[config.mk]
export PLATFORM = ihp-sg13g2
export DESIGN_NAME = adder_accumulator
export DESIGN_NICKNAME = d
export VERILOG_FILES = /design/src/rtl/adder_accumulator.sv
export SDC_FILE = /design/constraint.sdc
export NUM_CORES = 1
export LEC_CHECK = 0
export ABC_AREA = 1
export BUFFER_PORTS_ARGS = -buffer_cell sg13g2_buf_1
export CORE_AREA = 18 18 101 104
export DETAILED_ROUTE_END_ITERATION = 8
export DIE_AREA = 0 0 119 122
export PLACE_DENSITY_LB_ADDON = 0.08
export SYNTH_ARGS = -nofsm -noshare
export SYNTH_HDL_FRONTEND = slang
export SYNTH_SLANG_ARGS = --single-unit
[constraint.sdc]
create_clock -name clk -period 1.3 [get_ports clk]
set_input_delay 0.065 -clock clk [delete_from_list [all_inputs] [get_ports clk]]
set_output_delay 0.065 -clock clk [all_outputs]
set_load 0.05 [all_outputs]
[src/rtl/adder_accumulator.sv]
// rtl/adder_accumulator.sv - accumulates COUNT upstream sums per run into one registered total with an overflow flag
// Optional feature macro: ADDER_ACC_SATURATE_EN (saturate instead of wrapping on overflow).
module adder_accumulator #(
    parameter int WIDTH1 = 4,
    parameter int WIDTH2 = 4,
    parameter int COUNT  = 8,
    parameter int ACCW   = 11
) (
    input  logic                     clk,
    input  logic                     aclr_n,
    input  logic                     start,
    input  logic                     in_valid,
    input  logic [WIDTH1+WIDTH2-1:0] sum_in,
    output logic                     busy,
    output logic [ACCW-1:0]          acc_out,
    output logic                     acc_valid,
    output logic                     ovf
);

    localparam int SW = WIDTH1 + WIDTH2;
    localparam int CW = $clog2(COUNT);
    localparam logic [CW-1:0] LAST = CW'(COUNT - 1);

    typedef enum logic [1:0] {
        S_IDLE  = 2'd0,
        S_ACCUM = 2'd1,
        S_DONE  = 2'd2
    } state_t;

    state_t state_q, state_d;

    logic [ACCW-1:0] acc_q, acc_d;
    logic [CW-1:0]   cnt_q, cnt_d;
    logic            ovf_r_q, ovf_r_d;
    logic [ACCW-1:0] acc_out_q, acc_out_d;
    logic            ovf_q, ovf_d;

    logic [ACCW:0]   sum_ext;
    logic            carry;
    logic [ACCW-1:0] acc_upd;
    logic            accept;
    logic            last_sample;

    // One extra bit of headroom exposes the carry out of the accumulator.
    always_comb begin
        sum_ext = {1'b0, acc_q} + {{(ACCW + 1 - SW){1'b0}}, sum_in};
        carry   = sum_ext[ACCW];
`ifdef ADDER_ACC_SATURATE_EN
        acc_upd = carry ? {ACCW{1'b1}} : sum_ext[ACCW-1:0];
`else
        acc_upd = sum_ext[ACCW-1:0];
`endif
    end

    assign accept      = (state_q == S_ACCUM) && in_valid;
    assign last_sample = accept && (cnt_q == LAST);

    always_ff @(posedge clk or negedge aclr_n) begin
        if (!aclr_n) begin
            state_q <= S_IDLE;
        end else begin
            state_q <= state_d;
        end
    end

    always_comb begin
        state_d = state_q;
        case (state_q)
            S_IDLE:  if (start) state_d = S_ACCUM;
            S_ACCUM: if (last_sample) state_d = S_DONE;
            S_DONE:  state_d = S_IDLE;
            default: state_d = S_IDLE;
        endcase
    end

    always_comb begin
        busy      = (state_q == S_ACCUM) || (state_q == S_DONE);
        acc_valid = (state_q == S_DONE);
    end

    always_comb begin
        acc_d     = acc_q;
        cnt_d     = cnt_q;
        ovf_r_d   = ovf_r_q;
        acc_out_d = acc_out_q;
        ovf_d     = ovf_q;
        if (state_q == S_IDLE && start) begin
            acc_d   = '0;
            cnt_d   = '0;
            ovf_r_d = 1'b0;
        end else if (accept) begin
            acc_d   = acc_upd;
            cnt_d   = cnt_q + 1'b1;
            ovf_r_d = ovf_r_q | carry;
            // Publish the post-update values so the final sample is included.
            if (last_sample) begin
                acc_out_d = acc_upd;
                ovf_d     = ovf_r_q | carry;
            end
        end
    end

    always_ff @(posedge clk or negedge aclr_n) begin
        if (!aclr_n) begin
            acc_q     <= '0;
            cnt_q     <= '0;
            ovf_r_q   <= 1'b0;
            acc_out_q <= '0;
            ovf_q     <= 1'b0;
        end else begin
            acc_q     <= acc_d;
            cnt_q     <= cnt_d;
            ovf_r_q   <= ovf_r_d;
            acc_out_q <= acc_out_d;
            ovf_q     <= ovf_d;
        end
    end

    assign acc_out = acc_out_q;
    assign ovf     = ovf_q;

endmodule

---- Word level (Yosys, flattened, before mapping) ----
Cells that the tools add are included.
storage, ports and cells
  bits in registers ....................... 29
  input bits .............................. 12
  output and inout port bits .............. 14
  logic and storage cells ................. 32
operators by class
  $add $sub $neg .......................... 2
  eq/ne operators ......................... 5
  muxes and demuxes ....................... 9
  bitwise gates (word level) .............. 2
  reductions and logical operators ........ 8
operators with widths
  operator             count
  $mux 11              2
  $add 11x8->12        1
  $mux 3               2
  $mux 2               2
  $ne 2x2->1 const B   2
  $pmux 2 s2           1
  $add 3x1->3 const B  1
  $eq 3x3->1 const B   1
  $logic_and 1x1->1    3
  $reduce_and 3->1     1
  $eq 2x1->1 const B   1
  $eq 2x2->1 const B   1
  $logic_not 2->1      1
  $mux 1               2
  $reduce_and 2->1     1
  $reduce_bool 2->1    1
  $logic_or 1x1->1     1
  $not 1->1            1
  $or 1x1->1           1

---- Depth between registers and ports, before layout ----
Gate-level depths: netlist (run 1).
  depth after elaboration ................. 5
  depth in mapped cells ................... 12
  depth with buffers taken out ............ 12

---- Worst setup path after synthesis (run 1) ----
OpenSTA, ideal clock, no wires.
  path type ............................... reg-to-reg
  start point ............................. register acc_q[0]
  end point ............................... register ovf_q (netlist: ovf)
  setup time .............................. 118 ps
  arrival time ............................ 1151 ps
  required time ........................... 1182 ps
  slack ................................... 31 ps
  stages on the path, launching flop included .. 13
  path buffers ............................ 0
  period minus slack after synthesis ...... 1269 ps
  cells stage by stage .................... dfrbpq_1 > nand2_2 > o21ai_1 > nand2_2 > nand3_1 > nand3_1 > nand2_2 > nand3_1 > nand2_2 > nand4_1 > nand2_1 > nand2_1 > nand2_1
between the ends
  word-level cells in the longest chain between the ends .. 2
ends and longest elaborated chain
  item                    RTL line  source
  from (decl)             32        logic [ACCW-1:0] acc_q, acc_d;
  from (signal assigned)  105       acc_q <= '0;
  from (signal assigned)  111       acc_q <= acc_d;
  $add 11x8->12           46        sum_ext = {1'b0, acc_q} + {{(ACCW + 1 - SW){1'b0}}, sum_in};
  $or 1x1->1              98        ovf_d = ovf_r_q | carry;
  to (signal assigned)    115       ovf_q <= ovf_d;
  to (decl)               36        logic ovf_q, ovf_d;
No other way between the ends.
A chain may end at the register's enable or synchronous reset.

---- Final worst setup path (run 1) ----
Same ends and word-level chain as after synthesis.

==> impl_metrics.env, run 1 <==
export IMPL_cp_end_kind="register"
export IMPL_drt_iter0_drc=57
export IMPL_synth_cell_type_count=23
export IMPL_hold_depth=3
export IMPL_top_usage_layer="Metal2"
export IMPL_crit_fanout=4
export IMPL_cp_arrival_ns=1.36
export IMPL_period_needed_ns=1.25
export IMPL_ys_seq_elements=29
export IMPL_n_antenna_cell=0
export IMPL_crit_buf_inv=1
export IMPL_hold_path_class="primary input to register"
export IMPL_slew_headroom_pct=90.4
export IMPL_fin_skew_ns=0.00551
export IMPL_fin_total_pwr_uw=3520
export IMPL_area_growth_pct=19.4
export IMPL_grt_pass1_wl_um=7820
export IMPL_gp_congestion=0.472
export IMPL_wl_metal4_um=96
export IMPL_start_util_pct=38.4
export IMPL_viasPerCell=5.24
export IMPL_cp_cell_sequence="nand2_2 > o21ai_1 > nand2_2 > nand3_1 > nand3_1 > nand2_2 > nand3_1 > nand2_2 > nand4_1 > buf_2 > nand2_2 > nand2_1 > nand2_1"
export IMPL_dr_wl_metal3_um=2020
export IMPL_fin_setup_tns_ns=0
export IMPL_p_per_area_nw_per_um2=1120
export IMPL_hold_buffers=0
export IMPL_rsz0062_at_grt="true"
export IMPL_tightest_slew_ns=0.242
export IMPL_drive_gt1_share_pct=12.4
export IMPL_overflow=0
export IMPL_metal3_usage_pct=8.20
export IMPL_drv_fanout=0
export IMPL_fin_crit_sh_pct=96.4
export IMPL_post_drt_wl_per_cell_um=21.0
export IMPL_wl_metal2_um=2610
export IMPL_yosysSeqAreaShare_pct=53.9
export IMPL_start_kind="register"
export IMPL_tritoncts="built"
export IMPL_syn_nets=179
export IMPL_vias=1180
export IMPL_ir_worst_vdd_v=0.00656
export IMPL_clock_sinks=29
export IMPL_antenna_found_initial=0
export IMPL_leakage_uw=0.245
export IMPL_numCtsBuffers=9
export IMPL_finalHoldViolCount=0
export IMPL_finalNetCount=236
export IMPL_syn_cell_area_sq_um=2630
export IMPL_use_metal2_pct=13.1
export IMPL_drt_pass1_iter_count=4
export IMPL_clkTransAtPathRegs_ns=0.04
export IMPL_cp_depth=13
export IMPL_die_width_um=119
export IMPL_finalHoldWorstSlack_ns=0.0693
export IMPL_status="finished, final reports clean"
export IMPL_ant_nets=0
export IMPL_setup_viol=0
export IMPL_die_h_um=122
export IMPL_cp_common_cell="nand2_2"
export IMPL_clk_path_buf_depth=2
export IMPL_syn_area_per_cell_sq_um=15.8
export IMPL_dieArea_sq_um=14500
export IMPL_grt_pass1_vias=1246
export IMPL_cp_slowest_stage_delay_ns=0.19
export IMPL_cts_root_buf="buf_4"
export IMPL_detailed_place_hpwl_um=3630
export IMPL_drv_cap=0
export IMPL_yosys_warnings=1
export IMPL_n_tap_cell=0
export IMPL_synthCells=167
export IMPL_cp_top_family="simple AND/OR/NAND/NOR gates"
export IMPL_fmax_mhz=798
export IMPL_crit_type="register to register"
export IMPL_use_metal4_pct=0
export IMPL_ff2ff_path_depth=13
export IMPL_required_ns=1.41
export IMPL_rows=22
export IMPL_cpMaxStageDelayCell="dfrbpq_2"
export IMPL_grt_usage_pct=5.17
export IMPL_ioPinCount=26
export IMPL_grt_max_degree=9
export IMPL_wirelength_um=4720
export IMPL_port_buffers=25
export IMPL_htree_levels=3
export IMPL_clock_latency_ns=0.22
export IMPL_coreArea_sq_um=6870
export IMPL_drc=0
export IMPL_slew_violations=0
## worst register-to-register path: stages (launching register included)
cell and delay (ns):
dfrbpq_2 0.19, nand2_2 0.06, o21ai_1 0.13, nand2_2 0.07, nand3_1 0.06, nand3_1 0.11, nand2_2 0.05, nand3_1 0.10
nand2_2 0.07, nand4_1 0.09, buf_2 0.11, nand2_2 0.03, nand2_1 0.04, nand2_1 0.03
## Yosys cell counts, drive strengths merged
master	instances	area, sq um
a21o	2	25.4
a21oi	3	27.2
and2	1	9.07
buf	2	21.8
dfrbpq	29	1420
inv	20	112
mux2	4	72.6
nand2	46	352
nand2b	6	54.4
nand3	14	127
nand3b	1	12.7
nand4	1	10.9
nor2	7	54.4
nor2b	4	39.9
nor3	3	27.2
o21ai	15	136
xnor2	3	43.5
xor2	6	87.1
## registers in the layout, summed over array words and instances (netlist names)
register	count
cnt_q	3
ovf	1
acc_q	11
state_q	2
acc_out	11
ovf_r_q	1
## path summary, 6_finish.rpt
| kind | start | end | slack [ns] |
|---|---|---|---|
| worst max-delay path | acc_q[0] | ovf | 0.05 |
| worst min-delay path | start | state_q[0] | 0.07 |
| worst max register to register | acc_q[0] | ovf | 0.05 |
| worst min register to register | acc_out[2] | acc_out[2] | 0.29 |
| max in group asynchronous | aclr_n | acc_out[2] | 0.83 |
| min in group asynchronous | aclr_n | cnt_q[1] | 0.16 |
## timing repair
action                     CTS  global route
pin swaps                    1             2
setup buffers                2             1
setup endpoints to repair    4            20
resized for setup            0             8
## cell usage in the layout, fill, tap and decap left out
| cell type | count |
|---|---|
| nor2b_2 | 2 |
| and2_1 | 1 |
| nand3b_1 | 1 |
| nand2_2 | 6 |
| mux2_1 | 4 |
| a21oi_1 | 3 |
| buf_1 | 43 |
| buf_4 | 9 |
| nand3_1 | 14 |
| a21o_1 | 2 |
| dfrbpq_1 | 27 |
| dfrbpq_2 | 2 |
| nor2_2 | 2 |
| nor2b_1 | 2 |
| buf_2 | 4 |
| nor2_1 | 5 |
| nand4_1 | 1 |
| nor3_1 | 3 |
| nand2b_1 | 6 |
| buf_8 | 1 |
| nand2_1 | 40 |
| xor2_1 | 6 |
| inv_1 | 21 |
| o21ai_1 | 15 |
| xnor2_1 | 3 |
| inv_2 | 2 |
## cell families after synthesis
logic type	Yosys count	share of synthesized area, %
compound gates	20	7.16
xor+xnor	9	4.96
buf+inv	22	5.10
flops	29	53.9
mux	4	2.75
simple gates	83	26.1
## report_power, final
part | total, uW | switching, uW | internal (uW)
clock network | 483 | 223 | 259
logic | 1210 | 784 | 429
registers | 1830 | 119 | 1710
total | 3520 | 1130 | 2400
## layer usage
metal / part of all wire (%) / up-vias
Metal2: 55 / 488
Metal4: 2.0 / 0
Metal1: - / 672
Metal5: 0 / -
Metal3: 43 / 20
## layout make-up
type	instances	area, sq um
clock buffer	9	131
clock inverter	3	16.3
sequential	29	1420
inverter	20	112
multi-input combinational	116	1090
fill	428	3720
timing repair buffer	48	372
## stage by stage
stage          cells  utilization (%)  area [sq um]  setup slack (ns)
6_report         225             45.8          3150            0.0471
5_1_grt          225             45.8          3150            -0.133
4_1_cts          224             45.4          3120            0.0289
3_5_place_dp     210             43.0          2960           -0.0516
3_3_place_gp     210             43.0          2960          -0.00440
2_1_floorplan    167                -          2630            0.0309
(Power assumes the default switching activity.)
==> run 2, diff against run 1 <==
==> constraint.sdc (replaced) <==
create_clock -name clk -period 1.1 [get_ports clk]
set_input_delay 0.055 -clock clk [delete_from_list [all_inputs] [get_ports clk]]
set_output_delay 0.055 -clock clk [all_outputs]
set_load 0.05 [all_outputs]
==> run 2 against run 1 <==
Against the previous run: the flow now finishes with violations (setup timing); core utilization is 2.7 points higher; fmax is 1.0% lower; hold slack worse by 0.0031 ns; total power is 21% higher; sequential power is 19% higher; largest power group unchanged; highest routed layer is now Metal5.
==> impl_metrics.env, run 2 (synthesis results as in run 1) <==
export IMPL_status="complete, but fails checks"
export IMPL_violations="setup timing"
export IMPL_period_needed_ns=1.27
export IMPL_slew_headroom_pct=90.8
export IMPL_post_drt_wl_per_cell_um=19.3
export IMPL_port_buffers=25
export IMPL_numCtsBuffers=9
export IMPL_swShare_pct=31.6
export IMPL_fin_skew_ns=0.00559
export IMPL_fin_setup_tns_ns=-1.58
export IMPL_drt_pass1_iter_count=4
export IMPL_cp_end_kind="register"
export IMPL_rsz0062_at_grt="true"
export IMPL_drt_iter0_drc=50
export IMPL_detailed_place_hpwl_um=3750
export IMPL_clock_latency_ns=0.22
export IMPL_die_width_um=119
export IMPL_grt_max_degree=9
export IMPL_cp_arrival_ns=1.37
export IMPL_drv_fanout=0
export IMPL_fin_crit_sh_pct=115
export IMPL_grt_usage_pct=4.98
export IMPL_drive_gt1_share_pct=12.6
export IMPL_ioPinCount=26
export IMPL_hold_path_class="primary input to register"
export IMPL_layout_common_cells="buf_1 (64), nand2_1 (38), dfrbpq_1 (27)"
export IMPL_grt_pass1_vias=1331
export IMPL_clk_path_buf_depth=2
export IMPL_fin_total_pwr_uw=4280
export IMPL_crit_path_start="acc_q[0]"
export IMPL_start_kind="register"
export IMPL_dieArea_sq_um=14500
export IMPL_design_area_sq_um=3330
export IMPL_vias=1268
export IMPL_clock_sinks=29
export IMPL_drc=0
export IMPL_crit_end="acc_q[10]"
export IMPL_tightest_slew_ns=0.231
export IMPL_clkTransAtPathRegs_ns=0.04
export IMPL_antenna_found_initial=0
export IMPL_grt_pass1_wl_um=7730
export IMPL_viasPerCell=5.15
export IMPL_required_ns=1.20
export IMPL_cts_root_buf="buf_4"
export IMPL_overflow=0
export IMPL_tritoncts="built"
export IMPL_gp_congestion=0.459
export IMPL_htree_levels=3
export IMPL_layout_cells_most_common="buf_1"
export IMPL_switchingPower_uw=1350
export IMPL_die_h_um=122
export IMPL_p_int_uw=2930
export IMPL_r2r_slack_ns=-0.17
export IMPL_slew_violations=0
export IMPL_combPwrFrac_pct=35.0
export IMPL_area_growth_pct=26.5
export IMPL_start_util_pct=38.4
export IMPL_wirelength_um=4760
export IMPL_drv_cap=0
export IMPL_power_frac_clock_pct=14.4
export IMPL_reg2reg_to="acc_q[10]"
export IMPL_fmax_mhz=790
export IMPL_worstHoldStart="start"
export IMPL_p_per_area_nw_per_um2=1280
export IMPL_crit_type="register to register"
export IMPL_n_tap_cell=0
export IMPL_detailedPlace_worstSlack_ns=-0.179
export IMPL_ant_nets=0
export IMPL_pwr_share_seq_pct=50.6
export IMPL_finalWorstSetupSlack_ns=-0.166
export IMPL_coreArea_sq_um=6870
export IMPL_ir_worst_vdd_v=0.00948
export IMPL_n_antenna_cell=0
export IMPL_dpl_cell_area_sq_um=3090
export IMPL_rows=22
export IMPL_leakage_uw=0.234
export IMPL_crit_fanout=4
export IMPL_ff2ff_path_depth=12
export IMPL_setup_viol=14
export IMPL_reg2reg_from="acc_q[0]"
export IMPL_finalHoldViolCount=0
export IMPL_finalNetCount=253
-- run 2: changes by cell type in the layout (fill, tap and decap cells not counted), sizes merged --
cell and delta:
buf +21
-- run 2: repair_timing --
| item | 4_1_cts | 5_1_grt |
|---|---|---|
| endpoints found under the setup margin | 14 | 19 |
| pin swaps | 2 | 7 |
| setup buffers | 1 | 3 |
| resized for setup | 3 | 4 |
| hold buffers | 0 | 0 |
-- run 2: through the flow --
step / hold WS [ns] / std cells / utilization, %
after floorplan: 0.152 / 167 / -
after global placement: 0.279 / 226 / 45.1
after detailed placement: 0.282 / 226 / 45.1
after CTS: 0.0680 / 243 / 47.9
after global routing: 0.0729 / 246 / 48.5
final: 0.0662 / 246 / 48.5
-- run 2: worst min-delay path by stage --
stage | endpoint | cells after the start
after floorplan | acc_out[0] | 0
after CTS | state_q[0] | 3
after detailed placement | acc_out[1] | 2
after global placement | acc_out[2] | 2
final | state_q[0] | 3
after global routing | state_q[0] | 3
-- run 2: layout make-up --
class / count / area (sq um)
Inverter: 20 / 118
Timing Repair Buffer: 65 / 515
Fill cell: 429 / 3530
Sequential cell: 29 / 1420
Clock buffer: 13 / 160
Multi-Input combinational cell: 116 / 1100
Clock inverter: 3 / 16.3
-- run 2: routing by layer --
layer	wire (um)	vias up	track usage (%)
Metal1	-	712	-
Metal2	2680	545	12.6
Metal3	2050	9	7.98
Metal4	16	2	0
Metal5	12	-	0
-- run 2: worst max-delay path, stage by stage, from the launching register on --
cell and delay (ns):
dfrbpq_2 0.19, nand2_2 0.05, o21ai_1 0.14, nand2_2 0.07, nand3_1 0.05, nand3_1 0.10, nand2_2 0.05, nand3_1 0.10
nand2_2 0.07, nand3_1 0.10, nand2b_1 0.08, nand3_1 0.09, nand2_1 0.04
-- run 2: power by group through the flow --
stage	clock, uW	sequential [uW]	combinational, uW
finish	617	2170	1500
global route	678	2200	1680
CTS	636	2170	1500
global placement	0	2160	1470
detailed placement	0	2180	1490
floorplan	0	2440	776
==> run 3, diff against run 2 <==
--- a/config.mk
+++ b/config.mk
@@ -10,7 +10,6 @@
 export CORE_AREA = 18 18 101 104
 export DETAILED_ROUTE_END_ITERATION = 8
 export DIE_AREA = 0 0 119 122
-export PLACE_DENSITY_LB_ADDON = 0.08
 export SYNTH_ARGS = -nofsm -noshare
 export SYNTH_HDL_FRONTEND = slang
 export SYNTH_SLANG_ARGS = --single-unit
==> run 3 against run 2 <==
Against the previous run: final area down 0.98%; sequential power about the same; sequential share of layout area grew 0.42 points; flip-flop and latch count is the same; hold slack improved by 0.044 ns; combinational power about the same; first-iteration DRC count rose by 20%; highest routed layer is now Metal4; worst setup slack better by 0.011 ns; the flow still finishes with violations (setup timing); core utilization decreased by 0.48 points; fmax grew 0.91%; total power about the same; register-to-register slack about the same.
==> impl_metrics.env, run 3 (synthesis results as in run 1) <==
export IMPL_design_area_sq_um=3300
export IMPL_utilization_pct=48.1
export IMPL_pwr_share_seq_pct=50.5
export IMPL_n_antenna_cell=0
export IMPL_n_tap_cell=0
export IMPL_clock_latency_ns=0.22
export IMPL_rsz0062_at_grt="true"
export IMPL_clock_sinks=29
export IMPL_leakage_uw=0.235
export IMPL_dpl_cell_area_sq_um=3050
export IMPL_wirelength_um=4700
export IMPL_fmax_mhz=797
export IMPL_layout_cells_most_common="buf_1"
export IMPL_finalHoldViolCount=0
export IMPL_violations="setup timing"
export IMPL_grt_pass1_wl_um=7670
export IMPL_power_frac_clock_pct=14.6
export IMPL_finalNetCount=251
export IMPL_coreArea_sq_um=6870
export IMPL_rows=22
export IMPL_drt_iter0_drc=60
export IMPL_cp_cell_sequence="nand2_2 > o21ai_1 > nand2_2 > nand3_1 > nand3_1 > nand2_2 > nand3_1 > nand2_2 > nand4_1 > buf_2 > nand2_2 > nand2_2 > nand2_2"
export IMPL_clkTransAtPathRegs_ns=0.04
export IMPL_fin_skew_ns=0.00462
export IMPL_start_kind="register"
export IMPL_die_width_um=119
export IMPL_layout_common_cells="buf_1 (64), nand2_1 (38), dfrbpq_1 (27)"
export IMPL_grt_usage_pct=5.03
export IMPL_combPwrFrac_pct=34.9
export IMPL_htree_levels=3
export IMPL_grt_pass1_vias=1313
export IMPL_setup_viol=13
export IMPL_cp_end_kind="register"
export IMPL_numCtsBuffers=9
export IMPL_swShare_pct=31.6
export IMPL_vias=1222
export IMPL_p_per_area_nw_per_um2=1300
export IMPL_grt_max_degree=9
export IMPL_dpl_cell_count=220
export IMPL_viasPerCell=5.01
export IMPL_gp_congestion=0.482
export IMPL_dieArea_sq_um=14500
export IMPL_port_buffers=25
export IMPL_antenna_found_initial=0
export IMPL_die_h_um=122
export IMPL_cp_slowest_stage_delay_ns=0.19
export IMPL_overflow=0
export IMPL_period_needed_ns=1.25
export IMPL_clk_path_buf_depth=2
export IMPL_drive_gt1_share_pct=11.9
export IMPL_cp_common_cell="nand2_2"
export IMPL_required_ns=1.21
export IMPL_start_util_pct=38.4
export IMPL_ant_nets=0
export IMPL_area_growth_pct=25.3
export IMPL_fillers=425
export IMPL_drt_pass1_iter_count=4
export IMPL_drv_fanout=0
export IMPL_cpMaxStageDelayCell="dfrbpq_2"
export IMPL_post_drt_wl_per_cell_um=19.3
export IMPL_crit_type="register to register"
export IMPL_drc=0
export IMPL_slew_headroom_pct=90.9
export IMPL_p_int_uw=2930
export IMPL_finalWorstSetupSlack_ns=-0.154
export IMPL_ioPinCount=26
export IMPL_switchingPower_uw=1350
export IMPL_cp_arrival_ns=1.36
export IMPL_tightest_slew_ns=0.229
export IMPL_tritoncts="built"
export IMPL_fin_crit_sh_pct=114
export IMPL_slew_violations=0
export IMPL_status="complete, but fails checks"
export IMPL_ir_worst_vdd_v=0.0205
export IMPL_crit_fanout=4
export IMPL_drv_cap=0
export IMPL_hold_path_class="primary input to register"
export IMPL_cts_root_buf="buf_4"
export IMPL_finalNonFillerCells=244
export IMPL_detailed_place_hpwl_um=3520
[run 3: cell types whose count changed in the layout (fill, tap and decap cells not counted), sizes merged]
cell / delta
buf: -2
[run 3: area by class of cell]
type | instances | area, sq um | area share, %
clock inverters | 3 | 16.3 | 0.495
inverters | 20 | 118 | 3.57
clock buffers | 13 | 160 | 4.84
multi-input cells | 116 | 1100 | 33.3
repair buffers | 63 | 483 | 14.6
flip-flops and latches | 29 | 1420 | 43.2
[run 3: per-layer routing]
layer / vias to the layer above / track usage (%) / routed length [um] / share of wire [%]
Metal2: 515 / 12.4 / 2430 / 52
Metal5: - / 0 / 0 / 0
Metal1: 703 / - / - / -
Metal4: 0 / 0 / 17 / 0.36
Metal3: 4 / 8.27 / 2260 / 48
[run 3: power by group through the flow]
stage | combinational [uW] | sequential [uW] | clock, uW
5_1_grt | 1670 | 2200 | 699
6_report | 1490 | 2160 | 626
3_5_place_dp | 1470 | 2180 | 0
3_3_place_gp | 1450 | 2170 | 0
2_1_floorplan | 776 | 2440 | 0
4_1_cts | 1520 | 2170 | 645
[run 3: final timing paths]
| path | startpoint | end | slack, ns | cells past startpoint |
|---|---|---|---|---|
| worst min register to register | acc_out[1] | acc_out[1] | 0.28 | 2 |
| worst max register to register | acc_q[0] | ovf | -0.15 | 13 |
| worst max-delay path | acc_q[0] | ovf | -0.15 | 13 |
| min in group asynchronous | aclr_n | state_q[1] | 0.14 | 1 |
| worst min-delay path | sum_in[0] | acc_q[0] | 0.11 | 4 |
| max in group asynchronous | aclr_n | acc_out[5] | 0.67 | 2 |
[run 3: repair_timing]
item | 4_1_cts | 5_1_grt
gates resized for setup | 0 | 5
endpoints found under the setup margin | 14 | 16
pin swaps | 3 | 4
hold buffers | 0 | 0
setup buffers | 11 | 1
[run 3: critical path: cells and delay by family, from the launching register on]
kind,cells,cell delay [ns]
flops,1,0.19
compound gates,1,0.14
simple gates,11,0.70
buf+inv,1,0.12
[run 3: through the flow]
| stage | setup WS [ns] | power, uW | TNS, ns | hold slack (ns) |
|---|---|---|---|---|
| after floorplan | -0.145 | 3220 | -0.957 | 0.152 |
| after global placement | -0.178 | 3620 | -1.63 | 0.277 |
| after detailed placement | -0.211 | 3640 | -2.05 | 0.279 |
| after CTS | -0.175 | 4330 | -1.65 | 0.103 |
| after global routing | -0.308 | 4570 | -3.27 | 0.119 |
| final | -0.154 | 4280 | -1.42 | 0.110 |
